File: src/rtl/shader_program_loader_if.sv
// Loader-side bundle: upstream byte stream, instruction memory write port and core stall/status.
interface shader_program_loader_if #(
  parameter int unsigned ADDR_W = 4
);
  logic              start;
  logic              in_valid;
  logic [7:0]        in_data;
  logic              in_ready;
  logic              imem_we;
  logic [ADDR_W-1:0] imem_addr;
  logic [31:0]       imem_wdata;
  logic              core_hold;
  logic              done;
  logic              error;
  logic [ADDR_W:0]   words_loaded;

  modport master (
    output start, in_valid, in_data,
    input  in_ready, imem_we, imem_addr, imem_wdata, core_hold, done, error, words_loaded
  );

  modport slave (
    input  start, in_valid, in_data,
    output in_ready, imem_we, imem_addr, imem_wdata, core_hold, done, error, words_loaded
  );
endinterface

File: src/rtl/shader_program_loader.sv
// Loads a byte-streamed shader program into instruction memory MSB-first,
// zero-fills unused slots and stalls the core for the whole session.
module shader_program_loader #(
  parameter int unsigned DEPTH  = 16,
  parameter int unsigned ADDR_W = 4
) (
  input  logic                    clk,
  input  logic                    rst,
  shader_program_loader_if.slave  bus
);

  localparam int unsigned CNT_W = ADDR_W + 1;

  typedef enum logic [2:0] {IDLE, HDR, LOAD, WRITE, FILL, DONE} state_t;

  state_t           state;
  logic [1:0]       byte_cnt;
  logic [23:0]      shift_q;
  logic             rsvd_bad;
  logic [CNT_W-1:0] n_words;
  logic [CNT_W-1:0] word_idx;

  logic        xfer;
  logic [31:0] word_c;

  assign xfer   = bus.in_valid && bus.in_ready;
  assign word_c = {shift_q, bus.in_data};

  // Handshake and stall are pure decodes of the registered state.
  assign bus.in_ready     = (state == HDR) || (state == LOAD);
  assign bus.core_hold    = (state != IDLE);
  assign bus.words_loaded = word_idx;

  always_ff @(posedge clk or posedge rst) begin
    if (rst) begin
      state          <= IDLE;
      byte_cnt       <= 2'd0;
      shift_q        <= 24'd0;
      rsvd_bad       <= 1'b0;
      n_words        <= '0;
      word_idx       <= '0;
      bus.imem_we    <= 1'b0;
      bus.imem_addr  <= '0;
      bus.imem_wdata <= 32'd0;
      bus.done       <= 1'b0;
      bus.error      <= 1'b0;
    end else begin
      bus.done    <= 1'b0;
      bus.imem_we <= 1'b0;
      case (state)
        IDLE: begin
          if (bus.start) begin
            state     <= HDR;
            bus.error <= 1'b0;
            word_idx  <= '0;
            byte_cnt  <= 2'd0;
          end
        end
        HDR: begin
          if (xfer) begin
            if (bus.in_data == 8'd0 || bus.in_data > 8'(DEPTH)) begin
              bus.error <= 1'b1;
              bus.done  <= 1'b1;
              state     <= DONE;
            end else begin
              n_words <= CNT_W'(bus.in_data);
              state   <= LOAD;
            end
          end
        end
        LOAD: begin
          if (xfer) begin
            shift_q  <= word_c[23:0];
            byte_cnt <= byte_cnt + 2'd1;
            if (byte_cnt == 2'd3) begin
              // Reserved field is forced to zero on the way out; the flag remembers the violation.
              rsvd_bad       <= |word_c[16:0];
              bus.imem_we    <= 1'b1;
              bus.imem_addr  <= word_idx[ADDR_W-1:0];
              bus.imem_wdata <= {word_c[31:17], 17'd0};
              state          <= WRITE;
            end
          end
        end
        WRITE: begin
          if (rsvd_bad) begin
            bus.error <= 1'b1;
          end
          word_idx <= word_idx + CNT_W'(1);
          if (word_idx + CNT_W'(1) == n_words) begin
            if (n_words == CNT_W'(DEPTH)) begin
              bus.done <= 1'b1;
              state    <= DONE;
            end else begin
              bus.imem_we    <= 1'b1;
              bus.imem_addr  <= n_words[ADDR_W-1:0];
              bus.imem_wdata <= 32'd0;
              state          <= FILL;
            end
          end else begin
            state <= LOAD;
          end
        end
        FILL: begin
          if (bus.imem_addr == ADDR_W'(DEPTH - 1)) begin
            bus.done <= 1'b1;
            state    <= DONE;
          end else begin
            bus.imem_we   <= 1'b1;
            bus.imem_addr <= bus.imem_addr + ADDR_W'(1);
          end
        end
        DONE: begin
          state <= IDLE;
        end
        default: begin
          state <= IDLE;
        end
      endcase
    end
  end

endmodule

File: src/flat_wrapper.sv
// flat-port wrapper written by rule: the top's interface ports become plain ports
module shader_program_loader_flat 
#(
  parameter int unsigned DEPTH  = 16,
  parameter int unsigned ADDR_W = 4
)
  (clk, rst, bus_start, bus_in_valid, bus_in_data, bus_in_ready, bus_imem_we, bus_imem_addr, bus_imem_wdata, bus_core_hold, bus_done, bus_error, bus_words_loaded);
  shader_program_loader_if #(.ADDR_W(ADDR_W)) bus_i ();
  input  logic clk;
  input  logic rst;
  input wire logic [$bits(bus_i.start)-1:0] bus_start;
  input wire logic [$bits(bus_i.in_valid)-1:0] bus_in_valid;
  input wire logic [$bits(bus_i.in_data)-1:0] bus_in_data;
  output wire logic [$bits(bus_i.in_ready)-1:0] bus_in_ready;
  output wire logic [$bits(bus_i.imem_we)-1:0] bus_imem_we;
  output wire logic [$bits(bus_i.imem_addr)-1:0] bus_imem_addr;
  output wire logic [$bits(bus_i.imem_wdata)-1:0] bus_imem_wdata;
  output wire logic [$bits(bus_i.core_hold)-1:0] bus_core_hold;
  output wire logic [$bits(bus_i.done)-1:0] bus_done;
  output wire logic [$bits(bus_i.error)-1:0] bus_error;
  output wire logic [$bits(bus_i.words_loaded)-1:0] bus_words_loaded;
  assign bus_i.start = bus_start;
  assign bus_i.in_valid = bus_in_valid;
  assign bus_i.in_data = bus_in_data;
  assign bus_in_ready = bus_i.in_ready;
  assign bus_imem_we = bus_i.imem_we;
  assign bus_imem_addr = bus_i.imem_addr;
  assign bus_imem_wdata = bus_i.imem_wdata;
  assign bus_core_hold = bus_i.core_hold;
  assign bus_done = bus_i.done;
  assign bus_error = bus_i.error;
  assign bus_words_loaded = bus_i.words_loaded;
  shader_program_loader #(.DEPTH(DEPTH), .ADDR_W(ADDR_W)) u_core (.clk(clk), .rst(rst), .bus(bus_i));
endmodule
File: config.mk
export PLATFORM = ihp-sg13g2
export DESIGN_NAME = shader_program_loader_flat
export DESIGN_NICKNAME = d
export VERILOG_FILES = /design/src/rtl/shader_program_loader_if.sv /design/src/rtl/shader_program_loader.sv /design/src/flat_wrapper.sv
export SDC_FILE = /design/constraint.sdc
export NUM_CORES = 1
export LEC_CHECK = 0
export ABC_AREA = 0
export BUFFER_PORTS_ARGS = -buffer_cell sg13g2_buf_4
export CAP_MARGIN = 25
export CORE_MARGIN = 22
export CORE_UTILIZATION = 45
export DETAILED_ROUTE_END_ITERATION = 12
export PLACE_DENSITY = 0.66
export SLEW_MARGIN = 20
export SYNTH_ARGS = -nofsm -noshare
export SYNTH_HDL_FRONTEND = slang
export SYNTH_SLANG_ARGS = --single-unit
File: constraint.sdc
create_clock -name clk -period 5 [get_ports clk]
set_input_delay 1 -clock clk [delete_from_list [all_inputs] [get_ports clk]]
set_output_delay 1 -clock clk [all_outputs]
set_load 0.05 [all_outputs]
# Word level (Yosys, flattened, before mapping)
# Index checks and enable logic that the tools add are counted.
[word_totals]
output_inout_bits = 46
input_bits = 12
regBits = 79
elab_cells = 97
[classes]
order_cmp = 1
n_mux = 42
n_reduce_logical = 21
addsub = 3
eq_ne = 18
bitwise_logic = 1
[op_table]
columns = ["op", "count"]
rows = [
  ["2-to-1 mux 32 bit", 4],
  ["one-hot mux 32 bit (2 select lines)", 1],
  ["2-to-1 mux 3 bit", 7],
  ["2-to-1 mux 4 bit", 5],
  ["OR reduction 17 bit", 1],
  ["2-to-1 mux 1 bit", 15],
  ["one-hot mux 3 bit (5 select lines)", 1],
  ["AND reduction 5 bit", 3],
  ["one-hot mux 4 bit (3 select lines)", 1],
  ["!= test 2 x 1 -> 1 bit (second input constant)", 5],
  ["!= test 2 bit (second input constant)", 5],
  ["one-hot mux 5 bit (2 select lines)", 1],
  ["one-hot mux 1 bit (3 select lines)", 3],
  ["AND reduction 3 bit", 3],
  ["nonzero test 3 bit", 3],
  ["> comparator 8 x 5 -> 1 bit (second input constant)", 1],
  ["zero test 8 bit", 1],
  ["== test 3 x 2 -> 1 bit (second input constant)", 2],
  ["AND reduction 6 bit", 1],
  ["nonzero test 2 bit", 3],
  ["adder 5 x 1 -> 5 bit (second input constant)", 1],
  ["== test 5 bit", 1],
  ["== test 5 bit (second input constant)", 1],
  ["2-to-1 mux 5 bit", 1],
  ["other kinds (13)", 16],
]

# Logic depth before layout (Yosys ltp)
# Gate-level depths: netlist of the first run.
[logic_depth]
word_depth = 5
depth_mapped = 8
mapped_depth_nobuf = 6

# Worst setup path before layout of the first run
# OpenSTA, ideal clock, no wires.
[synth_timing]
kind = "in2reg"
startpoint = "in bus_in_data[0]"
endpoint = "reg u_core.n_words[4]"
cell_stages = 6
path_buffers = 1
path_slack_ns = 3.030
arrival_time_ns = 1.847
setup_time_ns = 0.123
required_time_ns = 4.877
path_cell_list = "nor4_1 -> xnor2_1 -> and2_1 -> nand4_1 -> buf_2 -> mux2_2"
[synth_between]
elab_chain_len = 4
word_cells_on_any_way = 5
classes_between = "1 x order compare; 1 x bitwise; 3 x reduce/logical"
[synth_lines]
columns = ["element", "line_no", "rtl"]
rows = [
  ["start, declared", "flat_wrapper.sv:13", "input wire logic [$bits(bus_i.in_data)-1:0] bus_in_data;"],
  ["> comparator 8 x 5 -> 1 bit or zero test 8 bit (tied branches)", "shader_program_loader.sv:61", "if (bus.in_data == 8'd0 || bus.in_data > 8'(DEPTH)) begin"],
  ["logical OR 1 bit (*)", "shader_program_loader.sv:61", ""],
  ["inverter 1 bit (no line) (*)", "-", ""],
  ["AND reduction 3 bit (no line) (*)", "-", ""],
  ["end signal, assigned", "shader_program_loader.sv:66", "n_words <= CNT_W'(bus.in_data);"],
  ["end, declared", "shader_program_loader.sv:20", "logic [CNT_W-1:0] n_words;"],
]
# Mark *: on every way between the ends. The rest lies on a longest branch, timed or not.
# A chain may end at the register's enable or synchronous reset.

# Worst setup path in the final report of the first run
[layout_timing]
startpoint = "in bus_in_valid"
endpoint = "reg, netlist name u_core.bus.imem_addr[3]"
[layout_between]
elab_chain_len = 3
[layout_lines]
columns = ["element", "line_no", "rtl"]
rows = [
  ["start, declared", "flat_wrapper.sv:12", "input wire logic [$bits(bus_i.in_valid)-1:0] bus_in_valid;"],
  ["logical AND 1 bit", "shader_program_loader.sv:26", "assign xfer = bus.in_valid && bus.in_ready;"],
  ["!= test 2 x 1 -> 1 bit (no line)", "-", ""],
  ["AND reduction 6 bit (no line)", "-", ""],
]
# No other way between the ends.

==> results of run 1 <==
-- stage by stage --
step | utilization [%] | hold WS (ns)
floorplan | - | 0.280
global placement | 51.2 | 0.285
detailed placement | 51.2 | 0.287
CTS | 54.5 | 0.297
global route | 54.5 | 0.318
finish | 54.5 | 0.291
-- final cells by class --
class	instances	area share (%)
Sequential cell	62	45.7
Multi-Input combinational cell	199	33.9
Timing Repair Buffer	66	11.6
Clock buffer	17	5.90
Tie cell	17	1.86
Inverter	11	0.901
Clock inverter	2	0.164
-- logic make-up after synthesis --
kind of cell,share of synthesized area (%)
and+or+nand+nor,15.1
buffers and inverters,5.80
DFF,54.0
xor gates and xnor gates,1.55
AOI/OAI and AO/OA,13.1
other,0.129
muxes,10.4
-- layer usage --
layer / vias to the layer above / GRT usage [%] / wire length, um / share of wire, %
Metal1: 1227 / - / - / -
Metal4: 0 / 0.210 / 231 / 2.3
Metal5: - / 0 / 0 / 0
Metal2: 1076 / 14.2 / 5070 / 50
Metal3: 39 / 10.2 / 4860 / 48
-- cells in the final DEF (no fill, tap or decap), types with 7 or more instances in the layout --
cell type  count
buf_4         41
nand2_1       13
mux2_1        31
o21ai_1       14
a21oi_1       19
nor2_1        17
dfrbpq_1      62
a21o_1        18
buf_8         16
and2_1        24
tielo         17
a22oi_1       10
a221oi_1       7
inv_1         13
buf_1         26
-- power groups by stage --
stage,sequential (mW),clock (mW),combinational [mW]
after floorplan,0.854,0,0.234
after global placement,0.831,0,0.358
after detailed placement,0.832,0,0.360
after CTS,0.826,0.383,0.362
after global routing,0.832,0.403,0.394
final,0.825,0.377,0.362
-- state kept, by name (all words and copies together), names as in the netlist --
register	count
u_core.shift_q	24
u_core.bus.imem_wdata	15
u_core.bus.words_loaded	5
u_core.n_words	5
u_core.bus.imem_addr	4
u_core.state	3
u_core.byte_cnt	2
u_core.bus.done	1
u_core.bus.error	1
u_core.bus.imem_we	1
u_core.rsvd_bad	1
-- critical path, stage by stage --
cell and delay, ns:
buf_4 0.07, buf_1 0.15, nand3_1 0.20, nor3_2 0.23, nor3_1 0.10, a221oi_1 0.32
a21oi_1 0.15, a21o_1 0.13
-- how the worst min path moves through the flow --
stage                                       startpoint                      endpoint  slack, ns
after floorplan            u_core.rsvd_bad$_DFFE_PP0P_   u_core.rsvd_bad$_DFFE_PP0P_       0.28
after global placement    u_core.bus.error$_DFFE_PP0P_  u_core.bus.error$_DFFE_PP0P_       0.28
after detailed placement  u_core.bus.error$_DFFE_PP0P_  u_core.bus.error$_DFFE_PP0P_       0.29
after CTS                 u_core.bus.error$_DFFE_PP0P_  u_core.bus.error$_DFFE_PP0P_       0.30
after global routing      u_core.bus.error$_DFFE_PP0P_  u_core.bus.error$_DFFE_PP0P_       0.32
final                     u_core.bus.error$_DFFE_PP0P_  u_core.bus.error$_DFFE_PP0P_       0.29
-- synthesized netlist by cell type (all sizes together) --
cell / n
a21o: 18
a21oi: 19
a221oi: 7
a22oi: 10
and2: 24
and3: 3
buf: 31
dfrbpq: 62
inv: 11
mux2: 32
nand2: 13
nand2b: 5
nand3: 6
nand3b: 3
nand4: 4
nor2: 17
nor2b: 5
nor3: 3
nor4: 6
o21ai: 14
or2: 3
or4: 1
tielo: 1
xnor2: 6
==> results by group, run 1 <==
Outcome
  – Status: complete, but fails checks
  – Failing checks: fanout limit

Die
  – Die H: around 160 um
  – Core area: around 12,000 um^2
  – Die X: about 160 um
  – Initial Util: between 40% and 50%
  – FP Rows: 29
  – I/O pin cnt: 58
  – Full die area: 24,300 um^2
  – N_taps: 0

GRT
  – Total GRT Usage: under 10%
  – Largest net degree at the start of global routing: 17
  – First-pass GRT wire length: around 16,000 um
  – Total gr overflow: 0
  – Initial antenna violation count: 0
  – Vias in the first global route: 2,540

Timing
  – Top achievable clock speed: 466 MHz
  – Final Hold Fails: 0
  – Min Tclk post-route: 2.14 ns
  – Clk_skew: 0.00341 ns
  – Tcrit/Tclk final: 42.9%
  – Final Max Tran Viols: 0
  – Max-fanout violation count: 1
  – Slew of the pin with the lowest slew margin: 0.470 ns
  – RSZ-0062 raised after global routing: no
  – Final Setup Violations: 0
  – Setup TNS: 0 ns
  – Slew headroom: 81.3%
  – Slack of the critical path: 2.86 ns

Power and ir drop
  – Internal Pwr Total: 1.16 mW
  – Logic pwr share: 23.2%
  – Max VDD drop: 6.90 mV
  – Net Sw Power: approximately 0.40 mW
  – Flop pwr share: between 50% and 60%
  – Cell Pwr Density: 235 nW/um^2
  – Clock share of power: 24.1%
  – Static leakage: ~390 nW
  – Switching share of power: ~26%
  – Tot Pwr: 1.56 mW

Worst setup path
  – CP endpoint kind: flip-flop
  – Startpoint Class: input pin
  – Worst reg2reg path endpoint: u_core.shift_q[7]$_DFFE_PP0P_
  – Launch point of the worst path: bus_in_valid
  – Reg2Reg Launch Point: u_core.state[1]$_DFFE_PP0P_
  – Max FO, Critical Path: 8
  – Critical setup path kind: in2reg
  – Worst Path Arrival: 2.36 ns
  – Reg2reg path depth: 6
  – Crit path capture: u_core.bus.imem_addr[3]$_DFFE_PP0P_
  – Flop2flop setup slack: 3.25 ns
  – CP required: 5.21 ns

Drt
  – Routed WL: 10,200 um
  – Detailed-route DRC error count: 0
  – Vias per cell: 6.26
  – Total number of vias: 2,342
  – Drt wl/cell: approximately 27 um
  – DRT iter0 DRCs: 152
  – First drt pass iteration count: 4
  – ANT nets after route: 0

Clock tree
  – H-tree Lvls: 4
  – Cells resized by post-CTS repair: 0
  – Clock slew at the register clock pins of the worst setup and hold paths: 0.03 ns
  – Cts bufs inserted: 17
  – Clock root cell: buf_4
  – Hold_buf cts: 0
  – Clock buffer depth: 2
  – Clock sinks: 62
  – Skew-Pair Late Insertion Delay: 0.33 ns
  – CTS tree: built
  – Post-CTS Setup Inserts: 0

Final layout
  – Register Area: 3040 um^2
  – Area taken by multi-input logic gates: 2260 um^2
  – ANT cells: 0
  – Fin nets: 386
  – Synth-to-Final Area Change: 18.2%
  – Share of cells above drive strength 1: 16.0%
  – FILL cells: between 600 and 700
  – Final instance area: roughly 6600 um^2
  – Finished Layout Cells: 374

Synth
  – Syn_area_per_cell: 18.5 um^2
  – Ranking of synthesized cells by area: dfrbpq_1, mux2_1, a21o_1
  – Instance count of the mapped netlist: between 300 and 400
  – Yosys top cell area share: about 54%
  – Synth warn: 1
  – Yosys reg bits: 62
  – Post-Syn Area: 5630 um^2
  – Seq/Total Area, Yosys: 54.0%
  – Post-synth top area cell: dfrbpq_1
  – Yosys cell types: 29

Placement
  – # port buffers: 40
  – Hpwl dp: 7930 um
  – Post-DP Area: 6250 um^2
  – Pre-CTS WS: 2.54 ns
  – Routability cong.: 0.546
  – Placed cell count: 355

Worst hold path
  – Hold path cells: 2
  – Worst Hold Class: reg2reg

Job
  – Max-cap violations: 0
(Power assumes the default switching activity.)
==> run 2: changes to the inputs <==
--- a/config.mk
+++ b/config.mk
@@ -11,7 +11,7 @@
 export CORE_MARGIN = 22
 export CORE_UTILIZATION = 45
 export DETAILED_ROUTE_END_ITERATION = 12
-export PLACE_DENSITY = 0.66
+export PLACE_DENSITY = 0.69
 export SLEW_MARGIN = 20
 export SYNTH_ARGS = -nofsm -noshare
 export SYNTH_HDL_FRONTEND = slang
==> constraint.sdc (replaced) <==
create_clock -name clk -period 1.88 [get_ports clk]
set_input_delay 0.376 -clock clk [delete_from_list [all_inputs] [get_ports clk]]
set_output_delay 0.376 -clock clk [all_outputs]
set_load 0.05 [all_outputs]
==> run 2 against run 1 <==
Compared with the run above:
- via count up 3.4%
- the flow still finishes with violations (fanout limit)
- critical endpoint is now u_core.bus.imem_wdata[21]$_DFFE_PP0P_
- first-iteration DRC count up 6.6%
- worst setup slack worse by 2.5 ns
- register-to-register slack worse by 2.9 ns
- largest power group unchanged
- clock power rose to 2.6 times the previous value
- hold slack worse by 0.044 ns
==> results by group, run 2 (synthesis results as in run 1) <==
Outcome
  – Status: complete, but fails checks (unchanged)
  – Failing checks: fanout limit (unchanged)

Drt
  – Total number of vias: 2,421 (was 2,342)
  – Detailed-route DRC error count: 0 (unchanged)
  – Metal4 WL post-DR: 232 um (was 231 um)
  – First drt pass iteration count: 4 (unchanged)
  – Routed WL: 10,000 um (was 10,200 um)
  – Metal2 WL: 4870 um (was 5070 um)
  – Wire length on Metal3: 4910 um (was 4860 um)
  – DRT iter0 DRCs: 162 (was 152)
  – Vias per cell: 6.35 (was 6.26)
  – ANT nets after route: 0 (unchanged)
  – Drt wl/cell: 26.3 um (was 27.2 um)

Worst setup path
  – Worst-path cell chain: buf_1 > nand3_1 > nand4_1 > a221oi_1 > o21ai_1 > buf_1 > a21o_1 (was buf_4 > buf_1 > nand3_1 > nor3_2 > nor3_1 > a221oi_1 > a21oi_1 > a21o_1)
  – CP required: 2.09 ns (was 5.21 ns)
  – Startpoint Class: flip-flop (was input pin)
  – Max FO, Critical Path: 8 (unchanged)
  – Worst reg2reg path endpoint: u_core.bus.imem_wdata[21]$_DFFE_PP0P_ (was u_core.shift_q[7]$_DFFE_PP0P_)
  – Critical-path top delay cell: o21ai_1 (was a221oi_1)
  – CP peak stage delay: 0.38 ns (was 0.32 ns)
  – Most used cell, CP: buf_1
  – Crit path capture: u_core.bus.imem_wdata[21]$_DFFE_PP0P_ (was u_core.bus.imem_addr[3]$_DFFE_PP0P_)
  – Critical setup path kind: reg2reg (was in2reg)
  – Flop2flop setup slack: 0.31 ns (was 3.25 ns)
  – Reg2Reg Launch Point: u_core.bus.words_loaded[0]$_DFFE_PP0P_ (was u_core.state[1]$_DFFE_PP0P_)
  – CP endpoint kind: flip-flop (unchanged)
  – Reg2reg path depth: 7 (was 6)
  – Worst Path Arrival: 1.78 ns (was 2.36 ns)
  – Launch point of the worst path: u_core.bus.words_loaded[0]$_DFFE_PP0P_ (was bus_in_valid)

Timing
  – RSZ-0062 raised after global routing: no (unchanged)
  – Final Hold Fails: 0 (unchanged)
  – Min Tclk post-route: 1.57 ns
  – Final Max Tran Viols: 0 (unchanged)
  – Slew of the pin with the lowest slew margin: 0.422 ns (was 0.470 ns)
  – Slack of the critical path: 0.310 ns (was 2.86 ns)
  – Setup TNS: 0 ns (unchanged)
  – Slew headroom: 83.2% (was 81.3%)
  – Clk_skew: 0.00542 ns (was 0.00341 ns)
  – Max-fanout violation count: 1 (unchanged)
  – Top achievable clock speed: 637 MHz
  – Tcrit/Tclk final: a little over four fifths
  – Final Setup Violations: 0 (unchanged)

Final layout
  – Largest register FFs: 24 (unchanged)
  – Commonest non-fill, non-tap cell in the layout: dfrbpq_1 (unchanged)
  – ANT cells: 0 (unchanged)
  – FILL cells: 667 (was 681)
  – Largest registers: u_core.shift_q: 24 flops, u_core.bus.imem_wdata: 15 flops (unchanged)
  – Reg with most FFs: u_core.shift_q (unchanged)
  – Synth-to-Final Area Change: 19.1% (was 18.2%)
  – Fin util: 54.9% (was 54.5%)
  – Share of cells above drive strength 1: 16.3% (was 16.0%)
  – Fin nets: 393 (was 386)
  – Most frequent cells in the layout: dfrbpq_1, buf_4, mux2_1, buf_1, and2_1 (was dfrbpq_1, buf_4, mux2_1)
  – Finished Layout Cells: 381 (was 374)

Die
  – FP Rows: 29 (unchanged)
  – Initial Util: 46.1% (unchanged)
  – Core area: 12,200 um^2 (unchanged)
  – Die X: 156 um (unchanged)
  – N_taps: 0 (unchanged)
  – Full die area: 24,300 um^2 (unchanged)
  – Die H: 156 um (unchanged)
  – I/O pin cnt: 58 (unchanged)

GRT
  – Largest net degree at the start of global routing: 17 (unchanged)
  – Vias in the first global route: 2,537 (was 2,540)
  – Total gr overflow: 0 (unchanged)
  – Total GRT Usage: 5.95% (was 6.05%)
  – First-pass GRT wire length: 16,100 um (was 16,200 um)
  – Initial antenna violation count: 0 (unchanged)

Clock tree
  – H-tree Lvls: 4 (unchanged)
  – Clock buffer depth: 2 (unchanged)
  – Clock slew at the register clock pins of the worst setup and hold paths: 0.03 ns (about the same)
  – Post-CTS Setup Inserts: 0 (unchanged)
  – CTS tree: built (unchanged)
  – Cts bufs inserted: 17 (unchanged)
  – Hold_buf cts: 0 (unchanged)
  – Clock sinks: 62 (unchanged)
  – Skew-Pair Late Insertion Delay: 0.33 ns (about the same)
  – Clock root cell: buf_4 (unchanged)
  – Cells resized by post-CTS repair: 0 (unchanged)

Job
  – Max-cap violations: 0 (unchanged)

Placement
  – Pre-CTS WS: 0.295 ns (was 2.54 ns)
  – Hpwl dp: 7900 um (was 7930 um)
  – Routability cong.: 0.546 (about the same)
  – Placed cell count: 362 (was 355)
  – # port buffers: 40 (unchanged)

Power and ir drop
  – Cell Pwr Density: 621 nW/um^2 (was 235 nW/um^2)
  – Tot Pwr: 4.16 mW (was 1.56 mW)
  – Static leakage: 386 nW (was 387 nW)
  – Max VDD drop: 7.55 mV (was 6.90 mV)

Worst hold path
  – Worst Hold Class: in2reg (was reg2reg)
-- run 2: how the worst min path moves through the flow --
stage | cells past startpoint | slack [ns] | end | startpoint
floorplan | 2 | 0.28 | u_core.rsvd_bad$_DFFE_PP0P_ | u_core.rsvd_bad$_DFFE_PP0P_
global placement | 2 | 0.29 | u_core.bus.error$_DFFE_PP0P_ | u_core.bus.error$_DFFE_PP0P_
detailed placement | 2 | 0.29 | u_core.bus.error$_DFFE_PP0P_ | u_core.bus.error$_DFFE_PP0P_
CTS | 2 | 0.23 | u_core.shift_q[5]$_DFFE_PP0P_ | bus_in_data[5]
global route | 2 | 0.22 | u_core.n_words[3]$_DFFE_PP0P_ | bus_in_data[3]
finish | 2 | 0.25 | u_core.shift_q[5]$_DFFE_PP0P_ | bus_in_data[5]
-- run 2: cell type report --
cell class / count / area (um^2) / area share (%)
tie cells: 17 / 123 / 1.84
repair buffers: 73 / 824 / 12.3
multi-input cells: 199 / 2260 / 33.6
clock inverters: 2 / 10.9 / 0.162
clock buffers: 17 / 392 / 5.85
inverters: 11 / 59.9 / 0.893
flip-flops and latches: 62 / 3040 / 45.3
-- run 2: report_power, final --
part           internal, mW  switching [mW]
clock                 0.642           0.354
combinational         0.389           0.577
sequential             2.06           0.142
-- run 2: per-layer routing --
metal | GRT usage (%) | share of wire [%] | up-vias
Metal5 | 0 | 0 | -
Metal4 | 0 | 2.3 | 0
Metal3 | 10.3 | 49 | 49
Metal2 | 13.9 | 49 | 1131
Metal1 | - | - | 1241
-- run 2: worst max-delay path: cells and delay by family, from the launching register on --
family,cells,cell delay [ns]
AOI/OAI and AO/OA,3,0.62
DFF,1,0.22
and+or+nand+nor,2,0.21
buffers and inverters,2,0.40
-- run 2: stage by stage --
step,instance area (um^2),hold WS (ns)
detailed placement,6300,0.288
global route,6700,0.218
finish,6700,0.246
global placement,6300,0.285
floorplan,5740,0.280
CTS,6700,0.231
